`config.mk`:
```
export PLATFORM = ihp-sg13g2
export DESIGN_NAME = tff_counter_ctrl_flat
export DESIGN_NICKNAME = d
export VERILOG_FILES = /design/src/rtl/tff_counter_ctrl_pkg.sv /design/src/rtl/tff_counter_ctrl_if.sv /design/src/rtl/tff_counter_ctrl_cell.sv /design/src/rtl/tff_counter_ctrl.sv /design/src/flat_wrapper.sv
export SDC_FILE = /design/constraint.sdc
export NUM_CORES = 1
export LEC_CHECK = 0
export BUFFER_PORTS_ARGS = -buffer_cell sg13g2_buf_4
export CELL_PAD_IN_SITES_DETAIL_PLACEMENT = 1
export CELL_PAD_IN_SITES_GLOBAL_PLACEMENT = 1
export CORE_MARGIN = 24
export CORE_UTILIZATION = 47
export DETAILED_ROUTE_END_ITERATION = 8
export PLACE_DENSITY = 0.87
export SYNTH_ARGS = -nofsm -noshare
export SYNTH_HDL_FRONTEND = slang
export SYNTH_HIERARCHICAL = 1
export SYNTH_SLANG_ARGS = --single-unit
export TNS_END_PERCENT = 20
```
`constraint.sdc`:
```
create_clock -name clk -period 2.15 [get_ports clk]
set_input_delay 0.215 -clock clk [delete_from_list [all_inputs] [get_ports clk]]
set_output_delay 0.215 -clock clk [all_outputs]
set_load 0.02 [all_outputs]
```
`src/rtl/tff_counter_ctrl_pkg.sv`:
```
`default_nettype none
// ---------------------------------------------------------------------------
// Module      : tff_ctrl_pkg
// Description : Shared types and constants for the T-cell counter sequencer.
// Revision    : 1.0 - initial release
// ---------------------------------------------------------------------------
package tff_ctrl_pkg;

    // Controller states
    typedef enum logic [1:0] {
        ST_IDLE = 2'd0,
        ST_RUN  = 2'd1,
        ST_DONE = 2'd2
    } state_t;

    // Count direction encoding, as seen on the dir input
    localparam logic DIR_UP = 1'b1;
    localparam logic DIR_DN = 1'b0;

endpackage : tff_ctrl_pkg
`default_nettype wire

```
`src/rtl/tff_counter_ctrl_if.sv`:
```
`default_nettype none
// ---------------------------------------------------------------------------
// Module      : tff_counter_ctrl_if
// Description : Command / status bundle between a command source and the
//               T-cell counter sequencer.
// Revision    : 1.0 - initial release
// ---------------------------------------------------------------------------
interface tff_counter_ctrl_if #(
    parameter int WIDTH = 8
);
    logic             start;
    logic             dir;
    logic [WIDTH-1:0] target;
    logic             hold;
    logic             clr;
    logic [WIDTH-1:0] count;
    logic [WIDTH-1:0] count_n;
    logic             busy;
    logic             done;

    // Command source side
    modport master (
        output start, dir, target, hold, clr,
        input  count, count_n, busy, done
    );

    // Sequencer side
    modport slave (
        input  start, dir, target, hold, clr,
        output count, count_n, busy, done
    );
endinterface : tff_counter_ctrl_if
`default_nettype wire

```
`src/rtl/tff_counter_ctrl_cell.sv`:
```
`default_nettype none
// ---------------------------------------------------------------------------
// Module      : tff_cell
// Description : Single toggle flip-flop with true and complement outputs,
//               both held in their own flops.
// Revision    : 1.0 - initial release
// ---------------------------------------------------------------------------
module tff_cell (
    input  wire logic clk,
    input  wire logic rst,
    input  wire logic t,
    output logic      q,
    output logic      qbar
);
    logic q_q, q_d;
    logic qbar_q, qbar_d;

    // Next value: invert both rails when enabled, otherwise keep them
    always_comb begin
        q_d    = q_q;
        qbar_d = qbar_q;
        if (t) begin
            q_d    = ~q_q;
            qbar_d = ~qbar_q;
        end
    end

    // Cell storage; qbar has its own flop so it never lags q
    always_ff @(posedge clk or negedge rst) begin
        if (!rst) begin
            q_q    <= 1'b0;
            qbar_q <= 1'b1;
        end else begin
            q_q    <= q_d;
            qbar_q <= qbar_d;
        end
    end

    assign q    = q_q;
    assign qbar = qbar_q;
endmodule : tff_cell
`default_nettype wire

```
`src/rtl/tff_counter_ctrl.sv`:
```
`default_nettype none
// ---------------------------------------------------------------------------
// Module      : tff_counter_ctrl
// Description : Sequences a bank of T cells as an up/down counter that runs
//               to a latched target, with clear/abort and hold.
// Revision    : 1.0 - initial release
// ---------------------------------------------------------------------------
module tff_counter_ctrl
    import tff_ctrl_pkg::*;
#(
    parameter int WIDTH = 8
) (
    input  wire logic          clk,
    input  wire logic          rst,
    tff_counter_ctrl_if.slave  bus
);
    state_t           state_q, state_d;
    logic [WIDTH-1:0] target_q, target_d;
    logic             dir_q, dir_d;

    logic [WIDTH-1:0] w_t;
    logic [WIDTH-1:0] w_up_t;
    logic [WIDTH-1:0] w_dn_t;
    logic [WIDTH-1:0] w_q;
    logic [WIDTH-1:0] w_qbar;

    // Carry chains: a bit toggles when every lower bit is 1 (up) or 0 (down)
    always_comb begin : p_chain
        logic up_c;
        logic dn_c;
        up_c   = 1'b1;
        dn_c   = 1'b1;
        w_up_t = '0;
        w_dn_t = '0;
        for (int i = 0; i < WIDTH; i++) begin
            w_up_t[i] = up_c;
            w_dn_t[i] = dn_c;
            up_c      = up_c & w_q[i];
            dn_c      = dn_c & w_qbar[i];
        end
    end

    // Next-state and toggle-enable decode; clear toggles only the set bits
    always_comb begin
        state_d  = state_q;
        target_d = target_q;
        dir_d    = dir_q;
        w_t      = '0;
        case (state_q)
            ST_IDLE: begin
                if (bus.clr) begin
                    w_t = w_q;
                end else if (bus.start) begin
                    target_d = bus.target;
                    dir_d    = bus.dir;
                    state_d  = (bus.target == w_q) ? ST_DONE : ST_RUN;
                end
            end
            ST_RUN: begin
                if (bus.clr) begin
                    w_t     = w_q;
                    state_d = ST_IDLE;
                end else if (w_q == target_q) begin
                    state_d = ST_DONE;
                end else if (!bus.hold) begin
                    w_t = (dir_q == DIR_UP) ? w_up_t : w_dn_t;
                end
            end
            ST_DONE: begin
                state_d = ST_IDLE;
            end
            default: begin
                state_d = ST_IDLE;
            end
        endcase
    end

    // Controller registers
    always_ff @(posedge clk or negedge rst) begin
        if (!rst) begin
            state_q  <= ST_IDLE;
            target_q <= '0;
            dir_q    <= DIR_UP;
        end else begin
            state_q  <= state_d;
            target_q <= target_d;
            dir_q    <= dir_d;
        end
    end

    generate
        for (genvar gi = 0; gi < WIDTH; gi++) begin : g_cells
            tff_cell u_cell (
                .clk  (clk),
                .rst  (rst),
                .t    (w_t[gi]),
                .q    (w_q[gi]),
                .qbar (w_qbar[gi])
            );
        end
    endgenerate

    assign bus.count   = w_q;
    assign bus.count_n = w_qbar;
    assign bus.busy    = (state_q == ST_RUN);
    assign bus.done    = (state_q == ST_DONE);
endmodule : tff_counter_ctrl
`default_nettype wire
```
`src/flat_wrapper.sv`:
```
// flat-port wrapper written by rule: the top's interface ports become plain ports
module tff_counter_ctrl_flat import tff_ctrl_pkg::*;
#(
    parameter int WIDTH = 8
)
  (clk, rst, bus_start, bus_dir, bus_target, bus_hold, bus_clr, bus_count, bus_count_n, bus_busy, bus_done);
  tff_counter_ctrl_if #(.WIDTH(WIDTH)) bus_i ();
  input  wire logic clk;
  input  wire logic rst;
  input wire logic [$bits(bus_i.start)-1:0] bus_start;
  input wire logic [$bits(bus_i.dir)-1:0] bus_dir;
  input wire logic [$bits(bus_i.target)-1:0] bus_target;
  input wire logic [$bits(bus_i.hold)-1:0] bus_hold;
  input wire logic [$bits(bus_i.clr)-1:0] bus_clr;
  output wire logic [$bits(bus_i.count)-1:0] bus_count;
  output wire logic [$bits(bus_i.count_n)-1:0] bus_count_n;
  output wire logic [$bits(bus_i.busy)-1:0] bus_busy;
  output wire logic [$bits(bus_i.done)-1:0] bus_done;
  assign bus_i.start = bus_start;
  assign bus_i.dir = bus_dir;
  assign bus_i.target = bus_target;
  assign bus_i.hold = bus_hold;
  assign bus_i.clr = bus_clr;
  assign bus_count = bus_i.count;
  assign bus_count_n = bus_i.count_n;
  assign bus_busy = bus_i.busy;
  assign bus_done = bus_i.done;
  tff_counter_ctrl #(.WIDTH(WIDTH)) u_core (.clk(clk), .rst(rst), .bus(bus_i));
endmodule
```
==> results.md, run 1 <==
* Status: completed
* Max-fanout violation count at 0
* Iter 0 DRT Violations at 116
* Final setup vio count at 0
* Cell with the most instances after synthesis: xor2_1
* Row Count at 18
* Crit Path Class: flip-flop to flip-flop
* Residual DRC count at 0
* Crit path max-delay cell type: dfrbpq_1
* Global-route wire length before repair at 8050 um
* Worst EP arrival at 1.44 ns
* Tapcell Cnt at 0
* CTS tree: built
* Seq/Total Area, Yosys at about half
* Syn Nets at 145
* Inst Count DP at around 160
* Largest net degree at the start of global routing at 9
* Area contributors post-synth: dfrbpq_1 52%, xor2_1 18%, mux2_1 5.7%
* Max clock buf depth at 2
* Total track usage at roughly 5.2%
* Static leakage at 0.122 uW
* Worst Path Required at 2.22 ns
* Clk pin slew, worst setup/hold paths at 0.05 ns
* Final Skew at 0.00296 ns
* Hold WS at roughly 0.18 ns
* HP Class: primary input to flip-flop
* Post-Syn Area at ~2500 um^2
* Gpl congestion at just under 0.5
* Slowest cell delay on critical path at 0.31 ns
* Top cells by count, synth: 32 x xor2_1, 27 x dfrbpq_1, 12 x nand2_1
* Post-cts sizing count at 0
* Via count at 1,048
* Slew @ Worst Pin at 0.380 ns
* Critical-path cell list: xor2_1 > nor4_2 > a21o_1 > o21ai_1 > xor2_1
* Antenna violations before repair at 0
* Most frequent CP cell: xor2_1
* Finished Core Util at 61.3%
* RSZ-0062 raised after global routing: no
* Syn Inst Count at 131
* Clock sinks at 27
* Area share of the largest cell type after synthesis at 52.0%
* Grt total ovfl at 0
* Main combinational cell family by area after synthesis: XOR/XNOR gates
* Final Cycle Share at 63.7%
* Register bit count reported by yosys at 27
* Max-slew violations at 0
* Ports at 32
* Yosys Warn Count at 12
* Drt pass-1 iters at 4
* Die extent in y at 122 um
* Final hold viol count at 0
* CP max FO at 8
* Total power at approximately 2000 uW
* Cell taking the most area after synthesis: dfrbpq_1
* Post-synthesis mux area share at under 10%
* Startpoint class of the critical path: flip-flop
* Setup_tns at 0 ns
* Netlist cell types at 24
* Worst-skew pair later-pin latency at 0.20 ns
* Port Buffers at 31
* CP Capture Type: flip-flop
* Die Area at 14,800 um^2
* Compound-Gate Fraction of Synth Area at under 10%
* Layout cell share with drive strength beyond 1 at 23.5%
* Max_cap viols at 0
* H-Tree Depth at 2
* Number of buffers created by CTS at 5
* CTS Hold Bufs at 0
* P&R area growth vs syn at 20.4%
* Mean Syn Cell Area at around 19 um^2
* PD cells at 652 nW/um^2
* Starting Density at 50.9%
* Ys flop type: dfrbpq_1
* # diodes at 0
* Core ar. at 5000 um^2
* Routed length per instance at 29.7 um
* WL final at 5050 um
* Worst VDD drop at 0.00581 V
* Fin nets at roughly 190
* Xor/xnor share of the synthesized area at between 10% and 20%
* Drt via density at 6.16
* Vias in the first global route at 1,136
* Clock Root Buffer: buf_4
* Rel. slew slack at 84.8%
* DIE WIDTH at roughly 120 um
* Antenna Nets Post-Route at 0
* F_max at 0.730 GHz
* Dpl hpwl at 4110 um
* Crit path time final at ~1.4 ns
* Simple-Gate Fraction of Synth Area at between 10 and 15%
* Fin cells at 170
* Post-CTS setup buffer count at 0
==> cell usage in the layout, fill, tap and decap left out <==
| cell type | n |
|---|---|
| dfrbpq_1 | 27 |
| xor2_1 | 32 |
| nor4_2 | 2 |
| mux2_1 | 8 |
| and4_1 | 3 |
| nor4_1 | 2 |
| buf_4 | 36 |
| a21oi_1 | 4 |
| nor2b_1 | 3 |
| or2_1 | 1 |
| nor2_1 | 2 |
| nand2_1 | 12 |
| nand3_1 | 1 |
| inv_1 | 11 |
| nand4_1 | 1 |
| a22oi_1 | 4 |
| and2_1 | 3 |
| buf_1 | 4 |
| a21o_1 | 1 |
| o21ai_1 | 9 |
| and3_1 | 1 |
| nor2_2 | 1 |
| nand3b_1 | 1 |
| and4_2 | 1 |
==> power breakdown <==
part / total (uW) / internal, uW / switching [uW]
combinational: 689 / 365 / 324
clock: 195 / 87.5 / 107
sequential: 1120 / 954 / 162
total: 2000 / 1410 / 593
==> logic make-up (layout without fill, tap and decap cells) <==
kind of cell,count (synthesis),in the layout
AND/OR/NAND/NOR,34,34
buffers and inverters,12,51
AO/OA/AOI/OAI,18,18
flip-flops,27,27
XOR/XNOR,32,32
multiplexers,8,8
==> per-stage QoR <==
stage,area (um^2),setup WS (ns)
2_1_floorplan,2550,1.00
3_3_place_gp,2990,0.843
3_5_place_dp,2990,0.792
4_1_cts,3060,0.784
5_1_grt,3060,0.650
6_report,3060,0.781
==> worst max-delay path: cells and delay by family, from the launching register on <==
| family | cells | cell delay (ns) |
|---|---|---|
| simple gates | 1 | 0.22 |
| compound gates | 2 | 0.44 |
| flops | 1 | 0.31 |
| xor+xnor | 2 | 0.27 |
==> cell type report <==
class,count,area (um^2)
timing repair buffer,35,479
inverter,10,54.4
clock buffer,5,72.6
sequential,27,1320
clock inverter,1,5.44
multi-input combinational,92,1130
fill,321,1930
==> worst paths after layout <==
path	startpoint	endpoint	slack, ns	cells after the start
min in group asynchronous	rst	u_core/g_cells[4].u_cell/qbar	0.21	1
max reg2reg	u_core/g_cells[0].u_cell/q	u_core/g_cells[2].u_cell/qbar	0.78	5
max	u_core/g_cells[0].u_cell/q	u_core/g_cells[2].u_cell/qbar	0.78	5
min	bus_dir	u_core/dir_q	0.18	2
max in group asynchronous	rst	u_core/target_q[3]	1.64	2
min reg2reg	u_core/g_cells[4].u_cell/qbar	u_core/g_cells[4].u_cell/qbar	0.28	1
==> sequential cells by signal, indices dropped and copies added, names as in the netlist <==
name	count
u_core/g_cells.u_cell/qbar	8
u_core/dir_q	1
u_core/g_cells.u_cell/q	8
u_core/state_q	2
u_core/target_q	8
==> per-layer routing <==
layer	routed length (um)	vias up	GRT usage, %
Metal4	112	0	0
Metal1	-	540	-
Metal2	2850	483	13.9
Metal3	2080	25	7.56
Metal5	0	-	0
No activity file was read; power rests on OpenSTA's default activity.
==> inputs of run 2 (changes only) <==
Settings changed: CORE_UTILIZATION 47 to 40, PLACE_DENSITY 0.87 to 0.79.
Clock period 2.15 ns to 1.1 ns, I/O delays scaled along.
==> run 2 against run 1 <==
Effect of this change: via count up 6.3%; worst hold slack worse by 0.12 ns; cell count up 14%; largest cell class unchanged; critical path depth unchanged; clock power up 110%; critical path type unchanged.
==> results.md, run 2 (synthesized netlist as in run 1, its figures left out) <==
* Status: completed
* Cell area after layout at 3320 um^2
* Layout cell share with drive strength beyond 1 at 34.0%
* Grt total ovfl at 0
* Fin nets at 207
* Die extent in y at 128 um
* RSZ-0062 raised after global routing: yes
* Gpl congestion at 0.499
* Metal2 WL at 3190 um
* Setup ws final at 0.00224 ns
* Slew @ Worst Pin at 0.255 ns
* Max-fanout violation count at 0
* CP Capture Type: flip-flop
* Drt pass-1 iters at 4
* Clock Root Buffer: buf_4
* Max clock buf depth at 2
* Number of buffers created by CTS at 5
* HP Class: primary input to flip-flop
* Final hold viol count at 0
* Leading cell type in the layout, fill and taps excluded: buf_4
* CTS tree: built
* Worst-skew pair later-pin latency at 0.20 ns
* Iter 0 DRT Violations at 46
* Rel. slew slack at ~90%
* Clock sinks at 27
* Cell Area, Placed at 3150 um^2
* # diodes at 0
* Worst VDD drop at 0.00714 V
* Max_cap viols at 0
* Max-slew violations at 0
* Static leakage at 0.172 uW
* Drt via density at around 5.7
* PD cells at 1260 nW/um^2
* Pre-CTS WS at -0.0722 ns
* Routed length per instance at between 20 and 30 um
* CP max FO at 8
* Total track usage at 4.79%
* Core ar. at between 6000 and 7000 um^2
* CTS Hold Bufs at 0
* Footprint of the multi-input gates at 1150 um^2
* Startpoint class of the critical path: flip-flop
* Residual DRC count at 0
* Final Cycle Share at approximately 100%
* P&R area growth vs syn at 30.4%
* Most frequent cells in the layout: 39 x buf_4, 32 x xor2_1, 21 x buf_1, 16 x dfrbpq_2, 12 x nand2_1
* DR WL Metal3 at ~2300 um
* Fill cells at slightly below 400
* Largest net degree at the start of global routing at 9
* DIE WIDTH at about 130 um
* Port Buffers at 31
* Hold WS at roughly 0.063 ns
* Crit path time final at 1.10 ns
* H-Tree Depth at 2
* WL final at 5480 um
* Routed wl Metal4 at 41 um
* Clk pin slew, worst setup/hold paths at about 0.050 ns
* Starting Density at 42.3%
* Final Skew at 0.00592 ns
* Tapcell Cnt at 0
* Vias in the first global route at around 1,200
* Antenna violations before repair at 0
* Antenna Nets Post-Route at 0
* Row Count at 20
* Via count at 1,114
* Crit Path Class: flip-flop to flip-flop
* Seq. cell area at 1350 um^2
* Final setup vio count at 0
* Dpl hpwl at 4410 um
* F_max at 0.911 GHz
* Worst Path Required at 1.17 ns
* Ports at 32
* Global-route wire length before repair at roughly 8500 um
* Worst EP arrival at 1.17 ns
* Die Area at approximately 16,000 um^2
* Setup_tns at 0 ns
==> run 2: cell types whose count changed in the layout (fill, tap and decap cells not counted), sizes merged <==
cell  before  now
buf       40   64
==> run 2: final cells by class <==
class	instances	share of cell area (%)
Timing Repair Buffer	57	20.1
Inverter	10	1.64
Clock inverter	1	0.164
Multi-Input combinational cell	92	34.8
Sequential cell	27	40.7
Clock buffer	7	2.62
==> run 2: final timing paths <==
path                                               start                             to  slack (ns)  cells after the start
setup reg to reg              u_core/g_cells[0].u_cell/q  u_core/g_cells[2].u_cell/qbar       0.002                      5
hold / removal                                   bus_dir                   u_core/dir_q        0.06                      2
hold reg to reg            u_core/g_cells[7].u_cell/qbar  u_core/g_cells[7].u_cell/qbar        0.28                      1
max in group asynchronous                            rst             u_core/target_q[7]        0.65                      2
setup / recovery              u_core/g_cells[0].u_cell/q  u_core/g_cells[2].u_cell/qbar       0.002                      5
min in group asynchronous                            rst  u_core/g_cells[0].u_cell/qbar        0.12                      1
==> run 2: per-stage QoR <==
| stage | total power (uW) | utilization (%) | std cells |
|---|---|---|---|
| finish | 4190 | 55.1 | 194 |
| global route | 4440 | 55.1 | 194 |
| CTS | 4170 | 54.3 | 193 |
| detailed placement | 3730 | 52.3 | 184 |
| global placement | 3670 | 52.3 | 184 |
| floorplan | 2960 | - | 131 |
==> run 2: routing by layer <==
| metal | track usage (%) | share of wire (%) | vias up |
|---|---|---|---|
| Metal5 | 0 | 0 | - |
| Metal3 | 7.03 | 41 | 7 |
| Metal1 | - | - | 588 |
| Metal2 | 12.8 | 58 | 519 |
| Metal4 | 0 | 0.75 | 0 |
==> run 2: critical path, stage by stage, from the launching register on <==
cell and delay [ns]:
dfrbpq_2 0.20, xor2_1 0.15, nor4_2 0.07, a21o_2 0.21, o21ai_1 0.20, xor2_1 0.15
==> run 2: report_power, final <==
group / switching (uW) / internal (uW)
sequential: 161 / 1910
combinational: 864 / 849
clock: 215 / 191
total: 1240 / 2950
==> run 2: repair_timing <==
action,4_1_cts,5_1_grt
setup buffers,1,1
cloned,0,0
gates resized for setup,5,15
setup endpoints to repair,18,18
pin swaps,6,21
==> inputs of run 3 (changes only) <==
Settings changed: CORE_MARGIN 24 to 20.
==> run 3 against run 2 <==
Effect of this change: the flow now finishes with violations (negative setup slack); sequential power hardly changed; global-route usage rose by 0.47 points; maximum frequency shrank 1.0%; cell count increased by 1.0%; sequential share of layout area decreased by 0.42 points; core utilization up 0.76 points; die area is 12% lower; combinational power about the same; critical path depth is 1 higher; worst hold slack improved by 0.0015 ns; routed wire length down 1.8%; cell area up 0.76%; highest routed layer unchanged.
==> results.md, run 3 (synthesized netlist as in run 1, its figures left out) <==
* Status: finished with violations
* Failing checks: negative setup slack
* Residual DRC count at 0
* Number of buffers created by CTS at 5
* Die extent in y at 120 um
* Hold WS at 0.0648 ns
* DIE WIDTH at 120 um
* Fin nets at 209
* HP Class: primary input to flip-flop
* Final hold viol count at 0
* Pint at 2960 uW
* Setup_tns at -0.0184 ns
* CTS tree: built
* Max-slew violations at 0
* Drt via density at 5.70
* Startpoint class of the critical path: flip-flop
* Worst EP arrival at around 1.2 ns
* Starting Density at 42.5%
* Leading cell type in the layout, fill and taps excluded: buf_4
* Final Skew at slightly above 0.005 ns
* Grt total ovfl at 0
* Iter 0 DRT Violations at 48
* PD cells at 1260 nW/um^2
* Ports at 32
* Worst Path Required at ~1.2 ns
* Largest net degree at the start of global routing at 9
* RR Startpoint: u_core/g_cells[6].u_cell/q
* FF-to-FF path depth at 6
* Total power at 4220 uW
* Cell area after layout at 3350 um^2
* # diodes at 0
* Dpl hpwl at 4240 um
* RSZ-0062 raised after global routing: yes
* Gpl congestion at 0.491
* Slew @ Worst Pin at roughly 0.23 ns
* Tapcell Cnt at 0
* Total track usage at 5.26%
* Final Cycle Share at 101%
* CP Capture Type: flip-flop
* Vias in the first global route at 1,217
* Die Area at roughly 14,000 um^2
* CP max FO at 8
* Clock Root Buffer: buf_4
* Pre-CTS WS at -0.0806 ns
* Cell Area, Placed at 3130 um^2
* Hold Path End: u_core/dir_q
* P&R area growth vs syn at 31.4%
* Most frequent CP cell: xor2_1
* Critical-path cell list: xor2_1 > nor4_2 > a21o_2 > o21ai_1 > buf_2 > xor2_1
* Final setup vio count at 2
* Worst reg2reg path endpoint: u_core/g_cells[2].u_cell/qbar
* Most frequent cells in the layout: 38 x buf_4, 32 x xor2_1, 21 x buf_1, 14 x dfrbpq_2, 13 x dfrbpq_1
* Core ar. at 5990 um^2
* Max-fanout violation count at 0
* Static leakage at 0.169 uW
* Switching power at ~1300 uW
* R2R Setup Slk at -0.009 ns
* Clock sinks at 27
* Fill cells at slightly below 400
* Crit Path Class: flip-flop to flip-flop
* Clock network power share at 9.7%
* Crit path max-delay cell type: a21o_2
* Clk pin slew, worst setup/hold paths at 0.05 ns
* Hold path cells at 2
* Routed length per instance at 27.5 um
* Antenna violations before repair at 0
* Worst VDD drop at 0.00669 V
* F_max at 0.901 GHz
* Max_cap viols at 0
* Slowest cell delay on critical path at 0.21 ns
* Layout cell share with drive strength beyond 1 at 35.2%
* Worst-skew pair later-pin latency at around 0.2 ns
* Via count at 1,117
* Drt pass-1 iters at 4
* CTS Hold Bufs at 0
* Setup ws final at -0.00932 ns
* Sw Share at 29.7%
* Hold Crit Start: bus_dir
* Max clock buf depth at 2
* Crit path time final at 1.11 ns
* Antenna Nets Post-Route at 0
* Rel. slew slack at between 90% and 100%
* H-Tree Depth at 2
* Crit path launch: u_core/g_cells[6].u_cell/q
* Row Count at 20
* Combinational share of power at between 40% and 50%
* Proportion of power drawn by flip-flops and latches at 49.1%
* Port Buffers at 31
* Global-route wire length before repair at 8100 um
* WL final at 5390 um
## run 3: changes by cell type in the layout (fill, tap and decap cells not counted)
cell	previous run	this run
nand2_2	0	1
nand2_1	12	11
nor4_1	0	1
inv_4	0	1
inv_2	0	2
nor4_2	4	3
inv_1	11	8
buf_2	4	6
dfrbpq_2	16	14
dfrbpq_1	11	13
buf_4	39	38
buf_8	0	1
## run 3: how the worst max path moves through the flow
stage,slack [ns],cells past startpoint,endpoint
2_1_floorplan,0.004,6,u_core/g_cells[2].u_cell/q
3_3_place_gp,-0.03,5,u_core/g_cells[4].u_cell/qbar
3_5_place_dp,-0.08,5,u_core/g_cells[7].u_cell/q
4_1_cts,-0.008,5,u_core/g_cells[2].u_cell/q
5_1_grt,-0.07,6,u_core/g_cells[2].u_cell/qbar
6_report,-0.009,6,u_core/g_cells[2].u_cell/qbar
## run 3: cell type report
class | count | area [um^2] | area share (%)
Sequential cell | 27 | 1350 | 40.3
Clock buffer | 7 | 87.1 | 2.60
Timing Repair Buffer | 59 | 695 | 20.8
Clock inverter | 1 | 5.44 | 0.163
Multi-Input combinational cell | 92 | 1150 | 34.3
Inverter | 10 | 63.5 | 1.90
## run 3: per-layer routing
metal / part of all wire (%) / GRT usage (%) / wire [um]
Metal2: 57 / 13.3 / 3060
Metal3: 42 / 8.35 / 2280
Metal4: 0.72 / 0 / 39
Metal5: 0 / 0 / 0
## run 3: per-stage QoR
| step | util (%) | instances |
|---|---|---|
| global placement | 52.3 | 181 |
| detailed placement | 52.3 | 181 |
| global route | 55.9 | 196 |
| finish | 55.9 | 196 |
| floorplan | - | 131 |
| CTS | 54.8 | 192 |
## run 3: what timing repair did
action | CTS | global route
setup buffers | 3 | 4
pin swaps | 11 | 10
cloned | 0 | 0
resized for setup | 8 | 13
setup endpoints to repair | 16 | 18
## run 3: critical path, delay by kind of cell, from the launching register on
family	cells	cell delay, ns
xor+xnor	2	0.22
buf+inv	1	0.10
simple gates	1	0.18
compound gates	2	0.30
flops	1	0.19
## run 3: power groups by stage
stage	combinational, uW	clock, uW	sequential [uW]
after floorplan	750	0	2210
after global placement	1590	0	2040
after detailed placement	1630	0	2060
after CTS	1700	420	2050
after global routing	1880	464	2090
final	1740	408	2070
